$ cat config.mk
export PLATFORM = ihp-sg13g2
export DESIGN_NAME = mem_arbiter
export DESIGN_NICKNAME = d
export VERILOG_FILES = /design/src/rtl/proc_pkg.sv /design/src/rtl/wait_counter.sv /design/src/rtl/mem_arbiter.sv
export SDC_FILE = /design/constraint.sdc
export NUM_CORES = 1
export LEC_CHECK = 0
export ABC_AREA = 1
export BUFFER_PORTS_ARGS = -buffer_cell sg13g2_buf_1
export CAP_MARGIN = 20
export CORE_ASPECT_RATIO = 0.75
export CORE_MARGIN = 24
export CORE_UTILIZATION = 50
export CTS_CLUSTER_DIAMETER = 60
export DETAILED_ROUTE_END_ITERATION = 16
export GPL_TIMING_DRIVEN = 0
export PLACE_DENSITY = 0.84
export SLEW_MARGIN = 20
export SYNTH_ARGS = -nofsm -noshare
export SYNTH_HDL_FRONTEND = slang
export SYNTH_SLANG_ARGS = --single-unit
$ cat constraint.sdc
create_clock -name clk -period 1.05 [get_ports clk]
set_input_delay 0.0525 -clock clk [delete_from_list [all_inputs] [get_ports clk]]
set_output_delay 0.0525 -clock clk [all_outputs]
set_load 0.1 [all_outputs]
$ cat src/rtl/proc_pkg.sv
// proc_pkg: shared types and constants for the pipeline memory slice.
// Arbiter FSM states, requester owner codes and memory direction codes.
package proc_pkg;

    typedef enum logic [1:0] {
        ST_IDLE  = 2'd0,
        ST_ISSUE = 2'd1,
        ST_WAIT  = 2'd2,
        ST_RESP  = 2'd3
    } state_t;

    localparam logic OWN_IF = 1'b0;
    localparam logic OWN_DM = 1'b1;

    localparam logic MEM_RD = 1'b1;
    localparam logic MEM_WR = 1'b0;

endpackage

$ cat src/rtl/wait_counter.sv
// wait_counter: loadable down-counter with a zero flag.
// Loads LAT-1 and holds at zero once it gets there.
module wait_counter #(
    parameter int LAT = 2,
    localparam int W = (LAT > 1) ? $clog2(LAT) : 1
) (
    input  logic clk,
    input  logic reset,
    input  logic load,
    input  logic dec,
    output logic zero
);

    logic [W-1:0] cnt;

    always_ff @(posedge clk or negedge reset) begin
        if (!reset) begin
            cnt <= '0;
        end else if (load) begin
            cnt <= W'(LAT - 1);
        end else if (dec && !zero) begin
            cnt <= cnt - 1'b1;
        end
    end

    assign zero = (cnt == '0);

endmodule

$ cat src/rtl/mem_arbiter.sv
// mem_arbiter: single-port memory arbiter between fetch and memory stage.
// Data wins by default; a saturating counter bounds fetch starvation.
module mem_arbiter
    import proc_pkg::*;
#(
    parameter int ADDR_W = 21,
    parameter int DATA_W = 16,
    parameter int LAT    = 2,
    parameter int STARVE = 4
) (
    input  logic              clk,
    input  logic              reset,
    input  logic              if_req,
    input  logic [ADDR_W-1:0] if_addr,
    output logic [DATA_W-1:0] if_rdata,
    output logic              if_ack,
    input  logic              dm_req,
    input  logic              dm_we,
    input  logic [ADDR_W-1:0] dm_addr,
    input  logic [DATA_W-1:0] dm_wdata,
    output logic [DATA_W-1:0] dm_rdata,
    output logic              dm_ack,
    output logic              mem_en,
    output logic              mem_rw,
    output logic [ADDR_W-1:0] mem_addr,
    output logic [DATA_W-1:0] mem_wdata,
    input  logic [DATA_W-1:0] mem_rdata,
    output logic              stall_if,
    output logic              stall_mem
);

    localparam int SW = $clog2(STARVE + 1);

    state_t        state_q;
    state_t        state_d;
    logic          owner_q;
    logic          we_q;
    logic [SW-1:0] starve_q;
    logic          starve_full;
    logic          sel_dm;
    logic          grant;
    logic          capture;
    logic          wc_load;
    logic          wc_dec;
    logic          wc_zero;

    assign starve_full = (starve_q == SW'(STARVE));
    assign sel_dm      = dm_req & ~(if_req & starve_full);

    wait_counter #(
        .LAT (LAT)
    ) u_wait (
        .clk   (clk),
        .reset (reset),
        .load  (wc_load),
        .dec   (wc_dec),
        .zero  (wc_zero)
    );

    always_ff @(posedge clk or negedge reset) begin
        if (!reset) begin
            state_q <= ST_IDLE;
        end else begin
            state_q <= state_d;
        end
    end

    always_comb begin
        state_d = state_q;
        grant   = 1'b0;
        capture = 1'b0;
        wc_load = 1'b0;
        wc_dec  = 1'b0;
        unique case (state_q)
            ST_IDLE: begin
                if (if_req || dm_req) begin
                    grant   = 1'b1;
                    state_d = ST_ISSUE;
                end
            end
            ST_ISSUE: begin
                if (we_q) begin
                    state_d = ST_RESP;
                end else begin
                    wc_load = 1'b1;
                    state_d = ST_WAIT;
                end
            end
            ST_WAIT: begin
                wc_dec = 1'b1;
                if (wc_zero) begin
                    capture = 1'b1;
                    state_d = ST_RESP;
                end
            end
            ST_RESP: state_d = ST_IDLE;
            default: state_d = ST_IDLE;
        endcase
    end

    // The mem_* registers double as the request latches.
    always_ff @(posedge clk or negedge reset) begin
        if (!reset) begin
            owner_q   <= OWN_IF;
            we_q      <= 1'b0;
            starve_q  <= '0;
            mem_en    <= 1'b0;
            mem_rw    <= MEM_RD;
            mem_addr  <= '0;
            mem_wdata <= '0;
            if_ack    <= 1'b0;
            dm_ack    <= 1'b0;
            if_rdata  <= '0;
            dm_rdata  <= '0;
        end else begin
            mem_en <= 1'b0;
            if_ack <= 1'b0;
            dm_ack <= 1'b0;
            if (grant) begin
                owner_q   <= sel_dm ? OWN_DM : OWN_IF;
                we_q      <= sel_dm & dm_we;
                mem_en    <= 1'b1;
                mem_rw    <= (sel_dm & dm_we) ? MEM_WR : MEM_RD;
                mem_addr  <= sel_dm ? dm_addr : if_addr;
                mem_wdata <= sel_dm ? dm_wdata : '0;
                if (!sel_dm) begin
                    starve_q <= '0;
                end else if (if_req && !starve_full) begin
                    starve_q <= starve_q + 1'b1;
                end
            end
            if (capture) begin
                if (owner_q == OWN_DM) begin
                    dm_rdata <= mem_rdata;
                end else begin
                    if_rdata <= mem_rdata;
                end
            end
            if (state_d == ST_RESP) begin
                if (owner_q == OWN_DM) begin
                    dm_ack <= 1'b1;
                end else begin
                    if_ack <= 1'b1;
                end
            end
        end
    end

    assign stall_if  = if_req & ~if_ack;
    assign stall_mem = dm_req & ~dm_ack;

endmodule

# Yosys cells after proc, flatten, opt, wreduce, memory -nomap -nowiden

Cells that the tools add are included.

$add $sub $neg: 2
Eq/ne operators: 6
Multiplexer cells: 24
Bitwise logic cells: 9
Reductions and logical operators: 9

Operator list:

| cell                                                                  | count |
|---|---|
| 21-bit 2-to-1 mux                                                     | 1 |
| 1-bit 2-to-1 mux                                                      | 17 |
| 16-bit 2-to-1 mux                                                     | 1 |
| 2-bit case mux with 4 select lines                                    | 1 |
| 2-bit equality test, second input constant                            | 3 |
| 3-bit 2-to-1 mux                                                      | 2 |
| 2-bit AND reduction                                                   | 3 |
| 1-bit AND                                                             | 5 |
| 2-bit 2-to-1 mux                                                      | 2 |
| 1-bit inverter                                                        | 4 |
| 3-bit by 1-bit adder with 3-bit output, second input constant         | 1 |
| 3-bit equality test, second input constant                            | 1 |
| 2-bit by 1-bit equality test with 1-bit output, second input constant | 1 |
| 1-bit logical AND                                                     | 2 |
| 2-bit zero test                                                       | 1 |
| 2-bit by 1-bit != test with 1-bit output, second input constant       | 1 |
| 2-bit nonzero test                                                    | 1 |
| 1-bit zero test                                                       | 1 |
| 1-bit logical OR                                                      | 1 |
| 1-bit subtractor, second input constant                               | 1 |

Flip-flop bits (word level): 81
Input port bits: 79

# Depth between registers and ports, before layout

Gate-level depths: netlist (run 1).

Word-level depth: 6
Gate-level depth with buffers: 8

# Modules after synthesis

Synthesis (run 1) repeated with hierarchy kept, for this count alone.

Cell total of the unflattened synthesis: 429
Area, all modules: 6646.1 µm²

By module, submodules not included:

| module       | instances | cells an instance | area each (µm²) | seq. area each (µm²) |
|---|---|---|---|---|
| mem_arbiter  | 1         | 423               | 6557.2          | 3919.1 |
| wait_counter | 1         | 6                 | 88.9            | 49.0 |

# Least setup slack after synthesis (run 1)

Ideal clock, no wire load.

Path kind: reg-to-output
Start: register if_ack
End: output port stall_if
Arrival: 1.104 ns
Slack: -0.106 ns
Stages on the path, launching flop included: 2
Path buffers: 0
Cells stage by stage: dfrbpq_1 nor2_1

Cells in the longest elaborated chain, start to end: 2

Ends and longest elaborated chain:

| what                   | RTL line           | text |
|---|---|---|
| start, declared        | mem_arbiter.sv:16  | `output logic if_ack,` |
| start signal, assigned | mem_arbiter.sv:111 | `if_ack <= 1'b0;` |
| start signal, assigned | mem_arbiter.sv:117 | `if_ack <= 1'b0;` |
| start signal, assigned | mem_arbiter.sv:143 | `if_ack <= 1'b1;` |
| 1-bit inverter         | mem_arbiter.sv:149 | `assign stall_if = if_req & ~if_ack;` |
| 1-bit AND              | mem_arbiter.sv:149 |  |
| end, declared          | mem_arbiter.sv:28  | `output logic stall_if,` |

No other way between the ends.

# Final worst setup path (run 1)

Start: register state_q[1]
End: register dm_rdata[1]

Cells in the longest elaborated chain, start to end: 3

Ends and longest elaborated chain:

| what                                 | RTL line           | text |
|---|---|---|
| start, declared                      | mem_arbiter.sv:34  | `state_t state_q;` |
| start signal, assigned               | mem_arbiter.sv:64  | `state_q <= state_d;` |
| 2-bit equality test                  | mem_arbiter.sv:74  | `unique case (state_q)` |
| 1-bit 2-to-1 mux                     | mem_arbiter.sv:74  |  |
| 2-bit AND reduction (no source line) | --                 |  |
| end signal, assigned                 | mem_arbiter.sv:134 | `dm_rdata <= mem_rdata;` |
| end, declared                        | mem_arbiter.sv:21  | `output logic [DATA_W-1:0] dm_rdata,` |

No other way between the ends.
A chain may end at the register's enable or synchronous reset.

==> impl_metrics.ini, run 1 <==
[sta]
timing_worst_slew_pin_value_ns = 0.453
clock_skew_ns = 0.00301
maxSlewViolCount = 0
slew_headroom_pct = 81.9
final_period_minus_worst_setup_slack_ns = 1.08
timing.final.ws_setup_ns = -0.0348
number_of_max_fanout_violations_in_the_final_report = 1
finalSetupViolCount = 5
final_hold_viol_count = 0
unrepaired_setup_endpoints_after_global_routing = yes
maxClockFrequency_mhz = 922
period_share_pct = 103

[yosys]
synthesis.area_mm2 = 0.00662
mappedNetlistNets = 504
synth-seq-area-share_pct = 60.0
ys_ff_latch = 81
yosys_warnings = 1
mux_cell_area_share_after_synthesis_pct = 0
post_synth_inst_count = 425
synth_compound_area_share_pct = 7.95
postSynthAreaPerCell_um2 = 15.6
parity_gate_share_of_the_synthesized_area_counting_xor_and_xnor_cells_pct = 0.219
synth_comb_area_leader = simple AND/OR/NAND/NOR gates
yosys.area_share.simple_pct = 21.3
yosys.cell_types.count = 19

[detailed_routing]
metal4_length_um = 1470
routed-via-count = 4115
avgRoutedWirePerCell_um = 28.6
drtPass1Iterations = 5
route.metal3.wl_um = 7730
drt_drc_violations_left = 0
finalWirelength_um = 20900
routed_length_on_metal2_um = 11700
detail_route.iter0.violations = 398
drt-vias-per-instance = 5.63
drtAntennaViolNets = 0

[placement]
hpwlAfterDp_um = 14100
placedInstanceArea_mm2 = 0.00796
place_ws_ns = -0.338
dpl.cell_count = 609
finalWeightedCongestion = 0.547
io_buffers = 152

[cells_and_area]
multiInputGateArea_mm2 = 0.00198
register_area_mm2 = 0.00397
drive_gt1_share_pct = 10.3
final_util_pct = 80.7
syn_to_final_growth_pct = 52.6
final_area_mm2 = 0.0101
diodes = 0
filler_cell_count = 461
fin_nets = 797
layout.cells.non_filler = 731

[power]
peakVddDrop_mv = 27.7
power_per_cell_area_mw_per_mm2 = 1720
leakage_power_uw = 0.248
p_total_uw = 17400

[die]
placement_rows = 25
die_h_um = 148
die_w_um = 181
starting_density_of_the_core_pct = 52.9
placeable_area_mm2 = 0.0125
floorplan.die_area_mm2 = 0.0267
top_level_ports = 154
n_tap_cell = 0

[run]
timing.max_cap.violations = 0

[critical_path]
worstSetupStartpoint = state_q[1]
reg2reg_from = state_q[1]
cp-endpoint = dm_rdata[1]
critical_path.n_buffers_inverters = 4
critical-path-top-delay-family = simple AND/OR/NAND/NOR gates
worst_r2r_endpoint = dm_rdata[1]
worstSetupStartpointType = flip-flop
path_depth = 8
timing_worst_setup_path_type = reg -> reg
critical_path.slowest_cell = sg13g2_dfrbpq_2
max_stage_delay_ns = 0.20
ff2ff_path_depth = 8
cp_max_fo = 8
timing.reg2reg.setup_slack_ns = -0.03
timing.critical_path.cells = inv_2, nor2_2, inv_2, nor2_2, nand2_2, buf_8, buf_16, o21ai_1
critPathArrivalTime_ns = 1.27
endpoint_kind = flip-flop
required_ns = 1.23

[global_routing]
initial_antenna_violation_count = 0
grt_pass1_vias = 3939
grt_pass1_wl_um = 29600
grt_util_all_layers_pct = 9.94
grt_start_max_net_pins = 17
grt_remaining_overflow = 0

[clocking]
clk_pin_slew_worst_setup_hold_paths_ns = 0.04
tritoncts_num_sinks = 81
cts_tree = done
clock_path_buffers = 2
tritoncts.num_buffers = 17
worst_skew_pair.late_latency_ns = 0.33
clock_tree.root_cell = sg13g2_buf_4
cts_max_level = 4

[worst_hold_path]
worst_hold_path_type = in -> reg
hold_path.startpoint = dm_addr[11]

[status]
run_status = finished with violations
failed_checks = fanout limit, setup timing
metal layers:
layer	GRT usage, %	up-vias	part of all wire (%)
Metal5	0	-	0.019
Metal3	13.0	204	37
Metal4	0.339	2	7.0
Metal2	28.5	1939	56
Metal1	-	1970	-
cells by family after synthesis:
logic type             after synthesis
XOR/XNOR                             1
AND/OR/NAND/NOR                    177
buffers and inverters              108
flip-flops                          81
AO/OA/AOI/OAI                       58
final cells by class:
type	count	share of cell area (%)
Timing Repair Buffer	274	28.2
Buffer	20	3.30
Inverter	88	4.85
Clock inverter	15	0.808
Clock buffer	17	3.88
Sequential cell	81	39.3
Multi-Input combinational cell	236	19.6
where the power goes:
group | internal [uW] | switching [uW]
Clock | 1190 | 855
Combinational | 1920 | 6600
Sequential | 6290 | 548
how the worst min path moves through the flow:
stage	end	slack, ns	cells past startpoint
floorplan	dm_ack	0.15	0
global placement	mem_wdata[5]	0.22	3
detailed placement	mem_wdata[6]	0.23	3
CTS	mem_addr[8]	0.002	5
global route	mem_addr[4]	0.01	5
finish	mem_addr[11]	0.01	5
through the flow:
stage,hold slack (ns),setup TNS (ns)
floorplan,0.150,0
detailed placement,0.227,-12.07
global placement,0.220,-91.14
CTS,0.00241,0
global route,0.00995,-1.00
finish,0.0144,-0.0583
worst min-delay path, cell delays in order:
cell	delay [ns]
sg13g2_buf_1	0.05
sg13g2_inv_1	0.03
sg13g2_nand3_1	0.07
sg13g2_nand3_1	0.06
sg13g2_nand2_1	0.05
timing repair:
item,in CTS,in global routing
endpoints found under the hold margin,71,0
setup buffers,14,12
hold buffers,65,0
pin swaps,11,18
endpoints found under the setup margin,68,68
resized for setup,36,33
cell usage after synthesis:
library cell / count / area (um^2)
sg13g2_nor2_2: 2 / 21.8
sg13g2_inv_2: 1 / 7.26
sg13g2_a21oi_1: 2 / 18.1
sg13g2_xnor2_1: 1 / 14.5
sg13g2_nand3_1: 45 / 408
sg13g2_o21ai_1: 56 / 508
sg13g2_nor2_1: 6 / 43.5
sg13g2_nor3_2: 2 / 32.7
sg13g2_nand2b_1: 1 / 9.07
sg13g2_nor2b_1: 1 / 9.07
sg13g2_nand2_2: 4 / 43.5
sg13g2_nand2_1: 116 / 842
sg13g2_buf_2: 8 / 72.6
sg13g2_inv_4: 1 / 10.9
sg13g2_buf_8: 2 / 47.2
sg13g2_dfrbpq_1: 81 / 3970
sg13g2_inv_1: 86 / 468
sg13g2_buf_4: 3 / 43.5
sg13g2_buf_1: 7 / 50.8
layout by cell type, fill, tap and decap left out:
cell type	Yosys	layout
sg13g2_dlygate4sd3_1	0	65
sg13g2_a21oi_2	0	1
sg13g2_a21oi_1	2	1
sg13g2_inv_2	1	3
sg13g2_buf_4	3	6
sg13g2_buf_16	0	3
sg13g2_dfrbpq_2	0	2
sg13g2_o21ai_1	56	56
sg13g2_nor3_2	2	2
sg13g2_xnor2_1	1	1
sg13g2_nand2_2	4	6
sg13g2_buf_8	2	34
sg13g2_nor2b_1	1	1
sg13g2_buf_2	8	10
sg13g2_inv_4	1	1
sg13g2_dfrbpq_1	81	79
sg13g2_buf_1	7	193
sg13g2_nand2_1	116	114
sg13g2_nor2_1	6	1
sg13g2_nand2b_1	1	1
sg13g2_nand3_1	45	45
sg13g2_nor2_2	2	7
sg13g2_inv_1	86	99
flip-flops by register name, indices dropped and copies added, names as in the netlist, 2 cells and up:
register and count:
mem_wdata 16, mem_addr 21, if_rdata 16, starve_q 3, dm_rdata 16, state_q 2
Note: power is estimated with default switching activity, not from simulation.
==> inputs of run 2 (changes only) <==
- CORE_UTILIZATION: 50 -> 51
- CTS_BUF_LIST: default -> sg13g2_buf_4 sg13g2_buf_8
- PLACE_DENSITY: 0.84 -> 0.85
==> impl_metrics.ini, run 2 (synthesized netlist as in run 1, its figures left out) <==
[status]
run_status = finished with violations
failed_checks = fanout limit, setup timing

[clocking]
clock_tree.root_cell = sg13g2_buf_4
worst_skew_pair.late_latency_ns = 0.33
tritoncts_num_sinks = 81
clock_path_buffers = 2
cts_max_level = 4
tritoncts.num_buffers = 17
clk_pin_slew_worst_setup_hold_paths_ns = 0.04
cts_tree = done

[die]
placeable_area_mm2 = 0.0124
top_level_ports = 154
placement_rows = 25
floorplan.die_area_mm2 = 0.0263
starting_density_of_the_core_pct = 53.3
die_h_um = 147
n_tap_cell = 0
die_w_um = 180

[critical_path]
cp_max_fo = 8
timing.reg2reg.setup_slack_ns = -0.07
endpoint_kind = flip-flop
required_ns = 1.24
timing_worst_setup_path_type = reg -> reg
critPathArrivalTime_ns = 1.32
worstSetupStartpointType = flip-flop

[power]
leakage_power_uw = 0.234
p_total_uw = 17900
power_per_cell_area_mw_per_mm2 = 1730
peakVddDrop_mv = 24.1

[placement]
hpwlAfterDp_um = 13900
finalWeightedCongestion = 0.528
io_buffers = 152

[cells_and_area]
layout.cells.most_common_list = 204 x sg13g2_buf_1, 108 x sg13g2_nand2_1, 99 x sg13g2_inv_1
multiInputGateArea_mm2 = 0.00199
filler_cell_count = 409
final_util_pct = 83.6
largest_register = mem_addr
diodes = 0
layout.cells.most_common = sg13g2_buf_1
drive_gt1_share_pct = 11.4
syn_to_final_growth_pct = 57.0
largest_reg_flops = 21
register_area_mm2 = 0.00397
fin_nets = 809

[sta]
timing.final.ws_setup_ns = -0.0713
period_share_pct = 107
finalSetupViolCount = 24
slew_headroom_pct = 81.4
finalSetupTns_ns = -0.911
number_of_max_fanout_violations_in_the_final_report = 1
final_period_minus_worst_setup_slack_ns = 1.12
clock_skew_ns = 0.00553
maxClockFrequency_mhz = 892
unrepaired_setup_endpoints_after_global_routing = yes
final_hold_viol_count = 0
maxSlewViolCount = 0
timing_worst_slew_pin_value_ns = 0.465

[global_routing]
grt_pass1_vias = 3910
grt_util_all_layers_pct = 10.2
initial_antenna_violation_count = 0
grt_pass1_wl_um = 29600
grt_start_max_net_pins = 17
grt_remaining_overflow = 0

[detailed_routing]
metal4_length_um = 2020
finalWirelength_um = 22200
drt_drc_violations_left = 0
route.metal3.wl_um = 8240
routed_length_on_metal2_um = 12000
drt-vias-per-instance = 5.81
drtPass1Iterations = 5
avgRoutedWirePerCell_um = 29.9
routed-via-count = 4316
drtAntennaViolNets = 0
detail_route.iter0.violations = 337

[worst_hold_path]
worst_hold_path_type = in -> reg

[run]
timing.max_cap.violations = 0
==> run 2: cell type report <==
class / count / share of cell area (%)
inverter: 88 / 4.71
timing repair buffer: 287 / 29.5
clock inverter: 15 / 0.786
multi-input combinational: 236 / 19.2
clock buffer: 17 / 3.77
buffer: 19 / 3.84
sequential: 81 / 38.2
==> run 2: repair_timing <==
action / 4_1_cts / 5_1_grt
endpoints found under the hold margin: 69 / 0
endpoints found under the setup margin: 66 / 68
pin swaps: 8 / 23
hold buffers: 61 / 0
resized for setup: 37 / 54
setup buffers: 17 / 24
==> run 2: stage by stage <==
step | instance area, um^2 | std cells | hold WS (ns) | setup slack (ns)
after floorplan | 6630 | 425 | 0.150 | 0.134
final | 10400 | 743 | 0.00816 | -0.0713
after global placement | 7730 | 577 | 0.220 | -1.13
after global routing | 10400 | 743 | 0.0178 | -0.137
after CTS | 9720 | 720 | 0.000296 | -0.00362
after detailed placement | 7970 | 610 | 0.225 | -0.353
==> run 2: where the power goes <==
part,internal (uW),switching [uW],total [uW]
Clock,1190,864,2060
Sequential,6290,585,6880
Combinational,2250,6760,9020
Total,9730,8210,17900
==> run 2: path summary, 6_finish.rpt <==
check                          endpoint          from  cells past startpoint
setup / recovery           if_rdata[10]    state_q[1]                      8
hold / removal              mem_addr[3]    if_addr[3]                      5
setup reg to reg           if_rdata[10]    state_q[1]                      8
hold reg to reg            dm_rdata[14]  dm_rdata[14]                      2
max in group asynchronous        if_ack         reset                      4
min in group asynchronous   if_rdata[8]         reset                      2
==> run 2: worst max-delay path, stage by stage (launching register included) <==
cell and delay, ns:
sg13g2_dfrbpq_2 0.21, sg13g2_inv_2 0.04, sg13g2_nor2_2 0.09, sg13g2_inv_2 0.06
sg13g2_nor2_2 0.10, sg13g2_nand2_2 0.17, sg13g2_buf_8 0.13, sg13g2_buf_16 0.08
sg13g2_o21ai_1 0.10
==> run 2: routing by layer <==
| metal | global-route usage (%) | share of wire (%) | vias up |
|---|---|---|---|
| Metal1 | - | - | 1994 |
| Metal2 | 28.5 | 54 | 2043 |
| Metal3 | 13.8 | 37 | 273 |
| Metal4 | 0.170 | 9.1 | 6 |
| Metal5 | 0 | 0.036 | - |
==> inputs of run 3 (changes only) <==
--- a/config.mk
+++ b/config.mk
@@ -12,3 +12,3 @@
 export CORE_MARGIN = 24
-export CORE_UTILIZATION = 51
+export CORE_UTILIZATION = 30
 export CTS_BUF_LIST = sg13g2_buf_4 sg13g2_buf_8
@@ -17,3 +17,3 @@
 export GPL_TIMING_DRIVEN = 0
-export PLACE_DENSITY = 0.85
+export PLACE_DENSITY = 0.55
 export SLEW_MARGIN = 20
==> constraint.sdc (replaced) <==
create_clock -name clk -period 1.3 [get_ports clk]
set_input_delay 0.065 -clock clk [delete_from_list [all_inputs] [get_ports clk]]
set_output_delay 0.065 -clock clk [all_outputs]
set_load 0.02 [all_outputs]
==> impl_metrics.ini, run 3 (synthesized netlist as in run 1, its figures left out) <==
[cells_and_area]
largest_register = mem_addr
layout.cells.most_common = sg13g2_buf_1
fin_nets = 715
syn_to_final_growth_pct = 29.5
layout.cells.most_common_list = 185 x sg13g2_buf_1, 116 x sg13g2_nand2_1, 101 x sg13g2_inv_1
final_area_mm2 = 0.00857
filler_cell_count = 1367
diodes = 0
drive_gt1_share_pct = 7.24
largest_reg_flops = 21

[worst_hold_path]
hold_path.startpoint = dm_wdata[6]
hold_depth = 3
worst_hold_path_type = in -> reg
worst_hold_path.endpoint = mem_wdata[6]

[critical_path]
timing.reg2reg.setup_slack_ns = 0.15
timing_worst_setup_path_type = reg -> reg
worstSetupStartpointType = flip-flop
worst_r2r_endpoint = if_rdata[9]
critical_path.slowest_cell = sg13g2_dfrbpq_1
reg2reg_from = state_q[1]
ff2ff_path_depth = 9
endpoint_kind = flip-flop
required_ns = 1.41
cp_max_fo = 8
max_stage_delay_ns = 0.23
critPathArrivalTime_ns = 1.26
timing.critical_path.cells = inv_1, nor2_1, inv_1, nor2_2, nand2_2, buf_1, buf_1, nand2_1, o21ai_1

[power]
peakVddDrop_mv = 11.7
internal_power_uw = 7110
netSwitchingPower_uw = 3060
power_per_cell_area_mw_per_mm2 = 1190
leakage_power_uw = 0.838
switching_fraction_of_total_power_pct = 30.1
power_frac_seq_pct = 53.7
share_of_total_power_in_combinational_logic_pct = 29.6
clockPowerShare_pct = 16.8

[clocking]
cts_tree = done
clk_pin_slew_worst_setup_hold_paths_ns = 0.03
tritoncts.num_buffers = 17
clock_tree.root_cell = sg13g2_buf_8
worst_skew_pair.late_latency_ns = 0.23
clock_path_buffers = 2
cts_max_level = 4
tritoncts_num_sinks = 81

[sta]
final_hold_viol_count = 0
clock_skew_ns = 0.00529
final_period_minus_worst_setup_slack_ns = 1.15
finalSetupViolCount = 0
min_hold_slack_ns = 0.0159
maxClockFrequency_mhz = 868
number_of_max_fanout_violations_in_the_final_report = 1
maxSlewViolCount = 0
timing.final.ws_setup_ns = 0.148
slew_headroom_pct = 90.1
period_share_pct = 88.6
finalSetupTns_ns = 0
unrepaired_setup_endpoints_after_global_routing = no
timing_worst_slew_pin_value_ns = 0.248

[placement]
io_buffers = 152
finalWeightedCongestion = 0.561
place_ws_ns = -0.0614
placedInstanceArea_mm2 = 0.00795
hpwlAfterDp_um = 14400

[global_routing]
use_metal2_pct = 14.9
grt_remaining_overflow = 0
grt_start_max_net_pins = 17
grt_util_all_layers_pct = 6.06
globalRoutemetal4Util_pct = 0
grt_pass1_vias = 3516
grt_pass1_wl_um = 26000
initial_antenna_violation_count = 0
busiest_layer = Metal2
globalRoutemetal3Util_pct = 9.90

[detailed_routing]
detail_route.iter0.violations = 123
drtAntennaViolNets = 0
drt_drc_violations_left = 0
drtPass1Iterations = 4
routed-via-count = 3323
drt-vias-per-instance = 5.12
avgRoutedWirePerCell_um = 26.9
finalWirelength_um = 17400

[run]
timing.max_cap.violations = 0

[die]
starting_density_of_the_core_pct = 31.0
placement_rows = 33
n_tap_cell = 0
placeable_area_mm2 = 0.0214
die_h_um = 177
top_level_ports = 154
die_w_um = 220
floorplan.die_area_mm2 = 0.0388

[status]
failed_checks = fanout limit
run_status = finished with violations
-- run 3: changes by cell type in the layout (fill, tap and decap cells not counted), sizes merged --
cell         change
buf             -40
dlygate4sd3     -54
-- run 3: critical path: cells and delay by family (launching register included) --
| kind | cells | cell delay (ns) |
|---|---|---|
| buffers and inverters | 4 | 0.42 |
| AND/OR/NAND/NOR | 4 | 0.34 |
| flip-flops | 1 | 0.23 |
| AO/OA/AOI/OAI | 1 | 0.05 |
-- run 3: layer usage --
| metal | up-vias | share of wire (%) | routed length (um) |
|---|---|---|---|
| Metal5 | - | 0 | 0 |
| Metal4 | 0 | 0.91 | 159 |
| Metal3 | 19 | 45 | 7770 |
| Metal2 | 1503 | 55 | 9510 |
| Metal1 | 1801 | - | - |
-- run 3: power by group through the flow --
stage	logic (uW)	registers, uW	clock network (uW)
2_1_floorplan	1190	6050	0
3_3_place_gp	2920	5480	0
3_5_place_dp	3070	5480	0
4_1_cts	3080	5470	1750
5_1_grt	3380	5560	1840
6_report	3010	5460	1700
-- run 3: what timing repair did --
item | CTS | global route
pin swaps | 1 | 0
endpoints found under the setup margin | 8 | 15
resized for setup | 1 | 6
setup buffers | 1 | 0
hold buffers | 5 | 2
endpoints found under the hold margin | 5 | 2
-- run 3: worst max-delay path by stage --
stage,from,endpoint,cells after the start
after floorplan,state_q[0],mem_addr[18],6
after global placement,reset,mem_addr[7],1
after detailed placement,state_q[0],mem_wdata[6],8
after CTS,state_q[1],mem_wdata[6],8
after global routing,state_q[1],if_rdata[9],9
final,state_q[1],if_rdata[9],9
-- run 3: layout make-up --
class                      instances  area (um^2)  share of cell area, %
timing repair buffer             192         1470                   17.1
inverter                          88          486                   5.67
buffer                            20          214                   2.50
sequential                        81         3970                   46.3
clock inverter                    15         81.6                  0.953
multi-input combinational        236         1950                   22.8
clock buffer                      17          401                   4.68
-- run 3: through the flow --
| stage | total power (uW) | util [%] | cells |
|---|---|---|---|
| after floorplan | 7240 | - | 425 |
| after global placement | 8410 | 36.1 | 577 |
| after detailed placement | 8560 | 37.2 | 609 |
| after CTS | 10300 | 39.9 | 647 |
| after global routing | 10800 | 40.1 | 649 |
| final | 10200 | 40.1 | 649 |
